`config.mk`:
```
export PLATFORM = asap7
export DESIGN_NAME = registers
export DESIGN_NICKNAME = d
export VERILOG_FILES = /design/src/rtl/registers.sv
export SDC_FILE = /design/constraint.sdc
export NUM_CORES = 1
export LEC_CHECK = 0
export BUFFER_PORTS_ARGS = -buffer_cell BUFx2_ASAP7_75t_R
export CAP_MARGIN = 40
export CORE_ASPECT_RATIO = 1.5
export CORE_MARGIN = 3
export CORE_UTILIZATION = 50
export CORNER = BC
export DETAILED_ROUTE_END_ITERATION = 8
export PLACE_DENSITY = 0.69
export SLEW_MARGIN = 25
export SYNTH_ARGS = -nofsm -noshare
export SYNTH_HDL_FRONTEND = slang
export SYNTH_SLANG_ARGS = --single-unit
```
`constraint.sdc`:
```
# times in ps, capacitances in fF
create_clock -name clk -period 400 [get_ports clk]
set_input_delay 20 -clock clk [delete_from_list [all_inputs] [get_ports clk]]
set_output_delay 20 -clock clk [all_outputs]
set_load 5 [all_outputs]
```
`src/rtl/registers.sv`:
```
// 16 x 32-bit register bank: two combinational read ports, one synchronous write port.
// Define REGBANK_WRITE_BYPASS_EN to forward write data to a read port in the same cycle.
module registers #(
    parameter int DATA_W = 32,
    parameter int ADDR_W = 4
) (
    input  logic              clk,
    input  logic              rst_n,
    input  logic [ADDR_W-1:0] rs,
    input  logic [ADDR_W-1:0] rt,
    input  logic [ADDR_W-1:0] rd,
    input  logic [DATA_W-1:0] data,
    input  logic              write,
    output logic [DATA_W-1:0] rd1,
    output logic [DATA_W-1:0] rd2
);
    localparam int NREG = 2 ** ADDR_W;

    logic [DATA_W-1:0] r_regs [NREG];
    logic [NREG-1:0]   w_we;
    logic [DATA_W-1:0] w_rd1_stored;
    logic [DATA_W-1:0] w_rd2_stored;

    // Enable is gated by write first, so X on rd/data with write=0 cannot reach state.
    for (genvar g = 0; g < NREG; g++) begin : g_reg
        assign w_we[g] = write && (rd == ADDR_W'(g));

        always_ff @(posedge clk or negedge rst_n) begin
            if (!rst_n)
                r_regs[g] <= '0;
            else if (w_we[g])
                r_regs[g] <= data;
        end
    end

    assign w_rd1_stored = r_regs[rs];
    assign w_rd2_stored = r_regs[rt];

`ifdef REGBANK_WRITE_BYPASS_EN
    logic w_byp1;
    logic w_byp2;

    assign w_byp1 = write && rst_n && (rs == rd);
    assign w_byp2 = write && rst_n && (rt == rd);
    assign rd1    = w_byp1 ? data : w_rd1_stored;
    assign rd2    = w_byp2 ? data : w_rd2_stored;
`else
    assign rd1 = w_rd1_stored;
    assign rd2 = w_rd2_stored;
`endif

endmodule

```
## Word-level counts from Yosys, hierarchy flattened

Index checks and enable logic that the tools add are counted.

| operators by class | value |
|---|---|
| magnitude comparators | 2 |
| eq/ne operators | 15 |
| multiplexer cells | 6 |
| bitwise gates (word level) | 2 |
| reductions and logical operators | 17 |

Operators with widths:

| operator | number |
|---|---|
| $bmux 32 s4 | 2 |
| $mux 32 | 4 |
| $eq 4x4->1 const B | 8 |
| $eq 4x3->1 const B | 4 |
| $logic_and 1x1->1 | 16 |
| $ge 5x5->1 const B | 2 |
| $not 4->5 | 2 |
| $eq 4x2->1 const B | 2 |
| $eq 4x1->1 const B | 1 |
| $logic_not 4->1 | 1 |

| storage, ports and cells | value |
|---|---|
| bits in registers | 512 |
| input port bits | 47 |
| output and inout port bits | 64 |
| logic and storage cells | 58 |

## Longest topological paths before layout

Gate-level depths: netlist (run 1).

| depth | value |
|---|---|
| depth in word-level cells | 4 |
| depth in mapped cells | 7 |

## Least setup slack after synthesis (run 1)

Ideal clock, no wire load.

| timing | value |
|---|---|
| path kind | input port to output port |
| start point | in rs[1] |
| end point | out rd1[0] |
| arrival | 147.5 ps |
| slack | 232.5 ps |
| stages | 7 |
| cell sequence | BUFx6f -> BUFx12f -> BUFx12f -> NAND2x1 -> OA211x2 -> OA33x2 -> AND2x4 |

| on the way | value |
|---|---|
| longest elaborated chain between the ends | 4 |

Ends and longest elaborated chain:

| item | line | text |
|---|---|---|
| from (decl) | 9 | `input logic [ADDR_W-1:0] rs,` |
| $not 4->5 (implied by the code) | 36 | `assign w_rd1_stored = r_regs[rs];` |
| $bmux 32 s4 | 36 |  |
| $mux 32 (implied by the code) (2 in a row) | 36 |  |
| to (decl) | 14 | `output logic [DATA_W-1:0] rd1,` |

No other way between the ends. The select of a mux whose other input is x is not followed.

## Worst setup path after layout (run 1)

| timing | value |
|---|---|
| start point | in rs[1] |
| end point | out rd1[25] |

The elaborated chain is that of the path after synthesis.

==> results of run 1 <==
==> synth_stat cells, drive strengths merged <==
cell type  count
OR2            4
OA211        512
DFFASRHQN    512
TIEHI          1
OA21          64
AND5           8
BUF          341
NAND2        581
AND3           4
AND4           2
NOR2         449
OR4            2
AND2          65
OA33         128
AO21         448
INV          264
==> cells in the final DEF (no fill, tap or decap) <==
cell         instances
BUFx8               10
NAND2x1            581
AND3x2               3
AO21x1             448
AND2x2               1
DFFASRHQNx1        512
AND2x4              64
AND4x2               2
INVx3                5
BUFx10               6
BUFx12               4
BUFx2              246
OA33x2             128
INVx4                2
BUFx16f             24
OA211x2            512
BUFx6f              28
BUFx3               55
INVx1              260
AND3x1               1
TIEHIx1            512
NOR2x1             449
OA21x2              64
INVx2                4
OR4x2                2
OR2x2                4
AND5x2               8
==> per-stage QoR <==
step | setup WS (ps) | power, mW | util, % | hold WS (ps) | instances
floorplan | 232 | 4.69 | - | 3.10 | 3896
finish | 98.5 | 6.40 | 54.7 | 3.60 | 4209
detailed placement | 133 | 4.97 | 52.4 | 27.1 | 4028
CTS | 133 | 6.40 | 54.7 | 0.652 | 4209
global route | 112 | 6.58 | 54.7 | 1.91 | 4209
global placement | 132 | 4.96 | 52.3 | 27.4 | 4021
==> layout make-up <==
class	count	area share, %
multi-input combinational	2267	45.2
clock buffer	38	1.99
sequential	512	38.6
clock inverter	7	0.107
tie	512	4.46
timing repair buffer	335	5.67
tap	274	1.59
inverter	264	2.31
==> kinds of logic (layout without fill, tap and decap cells) <==
group / count (synthesis) / count (layout) / synth area share [%]
AOI/OAI and AO/OA: 1152 / 1152 / 26.7
buffers and inverters: 605 / 644 / 9.65
DFF: 512 / 512 / 41.8
and+or+nand+nor: 1115 / 1115 / 21.9
other: 1 / 512 / 0.00941
==> where the power goes <==
part	leakage [nW]	internal [mW]	switching, mW
Clock	10.2	0.709	0.683
Sequential	60.6	2.35	0.495
Combinational	183	1.20	0.966
Total	253	4.26	2.14
==> routing by layer <==
metal / global-route usage, % / part of all wire [%] / routed length [um] / up-vias
M1: - / - / - / 12200
M2: 23.6 / 34 / 3980 / 19400
M3: 21.9 / 51 / 6000 / 2545
M4: 2.08 / 13 / 1580 / 228
M5: 1.52 / 2.1 / 245 / 5
M6: 0 / 0.017 / 2 / 4
M7: 0 / 0.068 / 8 / -
==> worst max path at each step <==
stage	startpoint	endpoint	slack (ps)
final	rs[1]	rd1[25]	98
after global routing	rs[1]	rd1[25]	112
after CTS	rt[0]	rd2[11]	133
after detailed placement	rt[0]	rd2[11]	133
after global placement	rt[0]	rd2[2]	132
after floorplan	rs[1]	rd1[0]	232
==> tightest hold or removal path: cells and delay by family <==
| family | cells | cell delay (ps) |
|---|---|---|
| buffers and inverters | 5 | 75 |
==> impl_metrics.env, run 1 <==
export IMPL_clkTransAtPathRegs_ps=14
export IMPL_cp_buffers_inverters=3
export IMPL_place_area_um2=482
export IMPL_grt_max_degree=109
export IMPL_cts_hold_buf=136
export IMPL_firstDrtPassIters=4
export IMPL_outcome="finished, final reports clean"
export IMPL_die_x_um=30.9
export IMPL_timing_rr_end="r_regs[167]$_DFFE_PN0P_"
export IMPL_ios=111
export IMPL_path_depth=6
export IMPL_drive_above_1_share_pct=29.8
export IMPL_clk_path_buf_depth=3
export IMPL_grt_use_total_pct=10.2
export IMPL_multi_input_area_um2=227
export IMPL_fin_nets=3966
export IMPL_critPathLaunchType="primary input"
export IMPL_max_stage_delay_ps=57
export IMPL_arrival_ps=282
export IMPL_grt_remaining_overflow=0
export IMPL_tns_ps=0
export IMPL_portBuffers=110
export IMPL_synth_yosys_seq_area_share_pct=41.8
export IMPL_worstSetupPathType="in2out"
export IMPL_critical_path_required_ps=380
export IMPL_max_cap_viol_count=0
export IMPL_p_leak_nw=253
export IMPL_critPathCaptureType="output pin"
export IMPL_largest_reg_flops=512
export IMPL_die_area_um2=1340
export IMPL_seq_area_um2=194
export IMPL_drc_errors=0
export IMPL_ys_warnings_count=1
export IMPL_largest_registers="r_regs: 512 flops"
export IMPL_avgRoutedWirePerCell_um=2.81
export IMPL_synthesis_area_um2=465
export IMPL_drt_total_wl_um=11800
export IMPL_regMostFlops="r_regs"
export IMPL_fin_skew_ps=0
export IMPL_fp_coreArea_um2=919
export IMPL_cts_sinks=512
export IMPL_setup_violations=0
export IMPL_num_rows=137
export IMPL_areaGrowthSynthToFinish_pct=8.09
export IMPL_hold_path_class="in2async"
export IMPL_cpMaxStageDelayCell="BUFx6f"
export IMPL_powerDensity_nw_per_um2=12700
export IMPL_cts_tree="built"
export IMPL_slew_viol_final=0
export IMPL_grt_pass1_vias=30000
export IMPL_post_cts_setup_buffers=0
export IMPL_nFillCells=4891
export IMPL_synth_cell_type_count=22
export IMPL_ys_ff_latch=512
export IMPL_max_freq_mhz=3320
export IMPL_cp_cell_sequence="BUFx8, BUFx6f, OA211x2, OA33x2, AND2x4, BUFx2"
export IMPL_reg2reg_depth=3
export IMPL_place_congestion=0.577
export IMPL_synth_top_cell_area_share_pct=41.8
export IMPL_cts_buffers=27
export IMPL_dr_total_vias=34400
export IMPL_rsz0062_at_grt="no"
export IMPL_syn_avg_cell_area_um2=0.137
export IMPL_synth_area_leaders="DFFASRHQNx1, OA211x2, NAND2x1, NOR2x1, AO21x1"
export IMPL_r2r_slack_ps=297
export IMPL_cp_max_fo=76
export IMPL_syn_inst=3385
export IMPL_start_util_pct=50.6
export IMPL_maxSlewHeadroom_pct=30.9
export IMPL_diodes=0
export IMPL_hold_viol_final=0
export IMPL_period_minus_slack_ps=302
export IMPL_clockRootBuffer="BUFx8"
export IMPL_dp_hpwl_um=7110
export IMPL_yosysTopAreaCell="DFFASRHQNx1"
export IMPL_cp_top_family="buffers and inverters"
export IMPL_die_h_um=43.3
export IMPL_r2r_start="r_regs[167]$_DFFE_PN0P_"
export IMPL_grt_first_pass_wirelength_um=17500
export IMPL_antenna_left=0
export IMPL_final_area_um2=502
export IMPL_viasPerCell=8.18
export IMPL_vdd_ir_drop_max_v=0.00523
export IMPL_fin_crit_sh_pct=75.4
export IMPL_drt_iter0_drc=1178
export IMPL_worstMarginPinSlew_ps=221
export IMPL_ctsHtreeMaxLevel=1
export IMPL_clock_latency_ps=77
Power figures use the tool's default switching activity.
==> run 2: changes to the inputs <==
ABC_AREA = 1   (was unset)
PLACE_DENSITY = 0.71   (was 0.69)
clock period = 270 ps   (was 400 ps; I/O delays follow)
==> impl_metrics.env, run 2 <==
export IMPL_die_area_um2=1470
export IMPL_rsz0062_at_grt="no"
export IMPL_num_rows=145
export IMPL_cp_buffers_inverters=4
export IMPL_firstDrtPassIters=4
export IMPL_place_congestion=0.578
export IMPL_viasPerCell=7.89
export IMPL_grt_remaining_overflow=0
export IMPL_final_area_um2=570
export IMPL_portBuffers=110
export IMPL_critical_path_required_ps=257
export IMPL_final_common_cell="NAND2x1"
export IMPL_fin_skew_ps=0
export IMPL_cts_buffers=27
export IMPL_critPathLaunchType="primary input"
export IMPL_synthesis_area_um2=519
export IMPL_clock_latency_ps=79
export IMPL_start_util_pct=50.6
export IMPL_synth_cell_type_count=25
export IMPL_ys_async_sr_fraction_pct=100
export IMPL_arrival_ps=245
export IMPL_fin_nets=4538
export IMPL_worstMarginPinSlew_ps=187
export IMPL_grt_pass1_vias=33500
export IMPL_hold_viol_final=0
export IMPL_die_x_um=32.3
export IMPL_antenna_left=0
export IMPL_hold_ws_ps=0.00365
export IMPL_cpMostUsedCell="NAND2x1"
export IMPL_p_leak_nw=277
export IMPL_diodes=0
export IMPL_critPathCaptureType="output pin"
export IMPL_cts_tree="built"
export IMPL_cp_max_fo=36
export IMPL_grt_max_degree=63
export IMPL_yosysTopAreaCell="DFFASRHQNx1"
export IMPL_drt_iter0_drc=762
export IMPL_startpoint="rt[0]"
export IMPL_vdd_ir_drop_max_v=0.00966
export IMPL_ctsHtreeMaxLevel=1
export IMPL_ys_ff_latch=512
export IMPL_die_h_um=45.5
export IMPL_period_minus_slack_ps=258
export IMPL_avgRoutedWirePerCell_um=2.80
export IMPL_drc_errors=0
export IMPL_synth_flop_cell="DFFASRHQNx1"
export IMPL_cpMaxStageDelayCell="BUFx24"
export IMPL_cts_sinks=512
export IMPL_pre_cts_ws_ps=51.6
export IMPL_fin_util_pct=55.5
export IMPL_synth_most_common_cell="NAND2x1"
export IMPL_ios=111
export IMPL_setup_violations=0
export IMPL_worstSetupPathType="in2out"
export IMPL_reg2reg_depth=3
export IMPL_largest_registers="r_regs: 512 flops"
export IMPL_cp_top_family="buffers and inverters"
export IMPL_grt_first_pass_wirelength_um=20300
export IMPL_regMostFlops="r_regs"
export IMPL_clockRootBuffer="BUFx8"
export IMPL_outcome="finished, final reports clean"
export IMPL_timing_rr_end="r_regs[239]$_DFFE_PN0P_"
export IMPL_r2r_slack_ps=156
export IMPL_clk_path_buf_depth=3
export IMPL_tns_ps=0
export IMPL_drt_total_wl_um=13700
export IMPL_r2r_start="r_regs[239]$_DFFE_PN0P_"
export IMPL_dr_total_vias=38500
export IMPL_syn_inst=3871
export IMPL_grt_use_total_pct=11.0
export IMPL_syn_avg_cell_area_um2=0.134
export IMPL_fin_crit_sh_pct=95.6
export IMPL_hold_path_class="in2async"
export IMPL_cp_cell_sequence="BUFx8, INVx6, BUFx24, NAND2x1, AOI21x1, AOI21x1, NAND2x1, NAND2x1, BUFx2"
export IMPL_fp_coreArea_um2=1030
export IMPL_maxSlewHeadroom_pct=41.6
export IMPL_ys_warnings_count=1
export IMPL_largest_reg_flops=512
export IMPL_max_stage_delay_ps=36
export IMPL_synth_yosys_seq_area_share_pct=37.4
export IMPL_drive_above_1_share_pct=20.1
export IMPL_powerDensity_nw_per_um2=16300
export IMPL_max_freq_mhz=3870
export IMPL_place_area_um2=546
export IMPL_clkTransAtPathRegs_ps=21
export IMPL_most_common_layout_cells="NAND2x1, AOI21x1, DFFASRHQNx1, TIEHIx1, OA21x2"
export IMPL_fin_ws_ps=11.8
export IMPL_synth_commonest_cells="NAND2x1, AOI21x1, DFFASRHQNx1"
export IMPL_max_cap_viol_count=0
export IMPL_synth_area_leaders="DFFASRHQNx1, AOI21x1, NAND2x1, OA21x2, NOR2x1"
export IMPL_slew_viol_final=0
export IMPL_dp_hpwl_um=8670
export IMPL_areaGrowthSynthToFinish_pct=9.79
export IMPL_synth_top_cell_area_share_pct=37.4
-- run 2: cell families (layout without fill, tap and decap cells) --
group | Yosys count | count (layout) | synth area share [%]
AOI/OAI and AO/OA | 1596 | 1596 | 33.5
buffers and inverters | 514 | 644 | 7.91
DFF | 512 | 512 | 37.4
other | 1 | 512 | 0.00842
and+or+nand+nor | 1248 | 1248 | 21.2
-- run 2: area by class of cell --
class,instances,area [um^2]
tap,363,10.6
inverter,173,7.95
multi-input combinational,2844,284
sequential,512,194
clock inverter,15,1.75
tie,512,22.4
timing repair buffer,421,39.9
clock buffer,35,9.37
fill,5715,457
-- run 2: worst max path at each step --
stage | to | slack (ps) | depth (start not counted)
2_1_floorplan | rd2[14] | 129 | 6
3_3_place_gp | rd2[19] | 54 | 9
3_5_place_dp | rd2[0] | 52 | 9
4_1_cts | rd1[27] | 24 | 6
5_1_grt | rd1[27] | 16 | 6
6_report | rd2[16] | 12 | 9
-- run 2: through the flow --
step | instances | total power [mW]
2_1_floorplan | 4382 | 6.72
3_3_place_gp | 4652 | 7.13
3_5_place_dp | 4652 | 7.16
4_1_cts | 4873 | 9.31
5_1_grt | 4875 | 9.58
6_report | 4875 | 9.32
-- run 2: power breakdown --
group          internal (mW)  total, mW  switching [mW]
Clock                   1.02       2.11            1.09
Sequential              3.39       4.09           0.703
Combinational           1.44       3.13            1.69
Total                   5.84       9.32            3.48
-- run 2: what timing repair did --
item / in CTS / in global routing
setup buffers: 0 / 0
gates resized for setup: 0 / 0
hold endpoints to repair: 827 / 0
hold buffers: 171 / 0
-- run 2: routing by layer --
metal / global-route usage [%] / routed length [um] / vias to the layer above
M1: - / - / 13400
M2: 25.4 / 4460 / 22100
M3: 24.2 / 7230 / 2747
M4: 1.98 / 1760 / 160
M5: 1.27 / 216 / 6
M6: 0 / 0 / 2
M7: 0 / 1 / -
-- run 2: worst register-to-register path, stage by stage (launching register included) --
cell,delay (ps)
DFFASRHQNx1,54
NAND2x1,18
OA21x2,18
BUFx2,13
==> run 3: changes to the inputs <==
CORE_UTILIZATION = 57   (was 50)
PLACE_DENSITY = 0.79   (was 0.71)
==> impl_metrics.env, run 3 (synthesis gave the netlist of run 2 again) <==
export IMPL_cts_sinks=512
export IMPL_r2r_slack_ps=155
export IMPL_cp_max_fo=44
export IMPL_ios=111
export IMPL_placed_cells=4570
export IMPL_hp_start="data[22]"
export IMPL_post_cts_setup_buffers=0
export IMPL_period_minus_slack_ps=244
export IMPL_clockPowerShare_pct=23.6
export IMPL_critical_path_required_ps=257
export IMPL_most_common_layout_cells="NAND2x1, AOI21x1, DFFASRHQNx1, TIEHIx1, OA21x2"
export IMPL_die_area_um2=1320
export IMPL_reg2reg_depth=3
export IMPL_timing_rr_end="r_regs[246]$_DFFE_PN0P_"
export IMPL_seqPwrFrac_pct=43.5
export IMPL_switchingPower_mw=3.46
export IMPL_place_congestion=0.587
export IMPL_start_util_pct=57.6
export IMPL_avgRoutedWirePerCell_um=2.74
export IMPL_fp_coreArea_um2=902
export IMPL_layout_cells_non_filler=4793
export IMPL_tns_ps=0
export IMPL_cts_buffers=27
export IMPL_p_int_mw=5.98
export IMPL_dr_total_vias=38500
export IMPL_worstMarginPinSlew_ps=190
export IMPL_die_x_um=30.6
export IMPL_grt_first_pass_wirelength_um=19800
export IMPL_portBuffers=110
export IMPL_finalPower_mw=9.44
export IMPL_cts_tree="built"
export IMPL_cts_hold_buf=174
export IMPL_seq_area_um2=194
export IMPL_drc_errors=0
export IMPL_diodes=0
export IMPL_worstSetupPathType="in2out"
export IMPL_drive_above_1_share_pct=20.3
export IMPL_startpoint="rs[0]"
export IMPL_p_leak_nw=276
export IMPL_swShare_pct=36.7
export IMPL_critPathLaunchType="primary input"
export IMPL_hold_path_class="in2reg"
export IMPL_powerDensity_nw_per_um2=16600
export IMPL_regMostFlops="r_regs"
export IMPL_largest_reg_flops=512
export IMPL_viasPerCell=8.04
export IMPL_antenna_left=0
export IMPL_max_freq_mhz=4100
export IMPL_clockRootBuffer="BUFx8"
export IMPL_final_common_cell="NAND2x1"
export IMPL_drt_iter0_drc=717
export IMPL_firstDrtPassIters=5
export IMPL_fin_crit_sh_pct=90.4
export IMPL_combPwrFrac_pct=32.9
export IMPL_max_cap_viol_count=0
export IMPL_grt_pass1_vias=34100
export IMPL_hold_end="r_regs[406]$_DFFE_PN0P_"
export IMPL_clkTransAtPathRegs_ps=18
export IMPL_dp_hpwl_um=8390
export IMPL_rsz0062_at_grt="no"
export IMPL_hold_viol_final=0
export IMPL_nFillCells=4997
export IMPL_ctsHtreeMaxLevel=1
export IMPL_slew_viol_final=0
export IMPL_ctsResizeCount=0
export IMPL_num_rows=136
export IMPL_vdd_ir_drop_max_v=0.00645
export IMPL_die_h_um=43.0
export IMPL_outcome="finished, final reports clean"
export IMPL_clk_path_buf_depth=3
export IMPL_whs_path_depth=5
export IMPL_grt_max_degree=63
export IMPL_fin_nets=4548
export IMPL_clock_latency_ps=78
export IMPL_areaGrowthSynthToFinish_pct=9.13
export IMPL_maxSlewHeadroom_pct=40.5
export IMPL_largest_registers="r_regs: 512 flops"
export IMPL_critPathCaptureType="output pin"
export IMPL_grt_use_total_pct=11.7
export IMPL_r2r_start="r_regs[246]$_DFFE_PN0P_"
export IMPL_arrival_ps=231
export IMPL_setup_violations=0
export IMPL_grt_remaining_overflow=0
export IMPL_drt_total_wl_um=13200
export IMPL_fin_skew_ps=0
export IMPL_multi_input_area_um2=284
run 3: cell count changes in the layout (fill, tap and decap cells not counted), moves of 3 or more:
cell	before	now
BUFx3	66	78
BUFx24	7	1
BUFx6f	67	70
BUFx12	1	9
run 3: cell type report:
cell class,count,area share (%)
inverter,173,1.40
clock inverter,9,0.185
tap,272,1.40
clock buffer,40,1.91
sequential,512,34.2
tie,512,3.95
multi-input combinational,2844,50.1
timing repair buffer,431,6.78
run 3: critical path, stage by stage:
cell     delay [ps]
BUFx8            22
INVx8            32
BUFx3            42
AOI21x1          14
AOI21x1          10
AOI21x1          12
NAND2x1           9
NAND2x1          13
BUFx2            22
run 3: how the worst max path moves through the flow:
stage	end	cells after the start	slack, ps
after CTS	rd2[1]	6	28
final	rd1[19]	9	26
after detailed placement	rd1[19]	9	40
after global routing	rd1[19]	9	14
after floorplan	rd2[14]	6	129
after global placement	rd1[22]	9	45
run 3: metrics by stage:
step,utilization (%),hold slack [ps],instance area [um^2],worst slack (ps)
after floorplan,-,-3.40,542,129
after global placement,60.1,34.5,542,45.0
after detailed placement,60.1,28.2,542,40.3
after CTS,62.8,0.212,567,27.6
after global routing,62.8,1.72,567,13.6
final,62.8,4.44,567,26.0
run 3: layer usage:
layer	up-vias	wire (um)	share of wire [%]	track usage [%]
M7	-	0	0	0
M6	0	0	0	0
M5	2	220	1.7	1.46
M4	167	1980	15	2.15
M3	3082	6900	52	25.8
M2	21800	4050	31	27.3
M1	13500	-	-	-
run 3: power by group through the flow:
stage,Combinational (mW),Sequential (mW),Clock [mW]
after floorplan,2.65,4.07,0
after global placement,2.96,4.15,0
after detailed placement,2.99,4.16,0
after CTS,3.09,4.10,2.22
after global routing,3.24,4.14,2.30
final,3.11,4.10,2.22
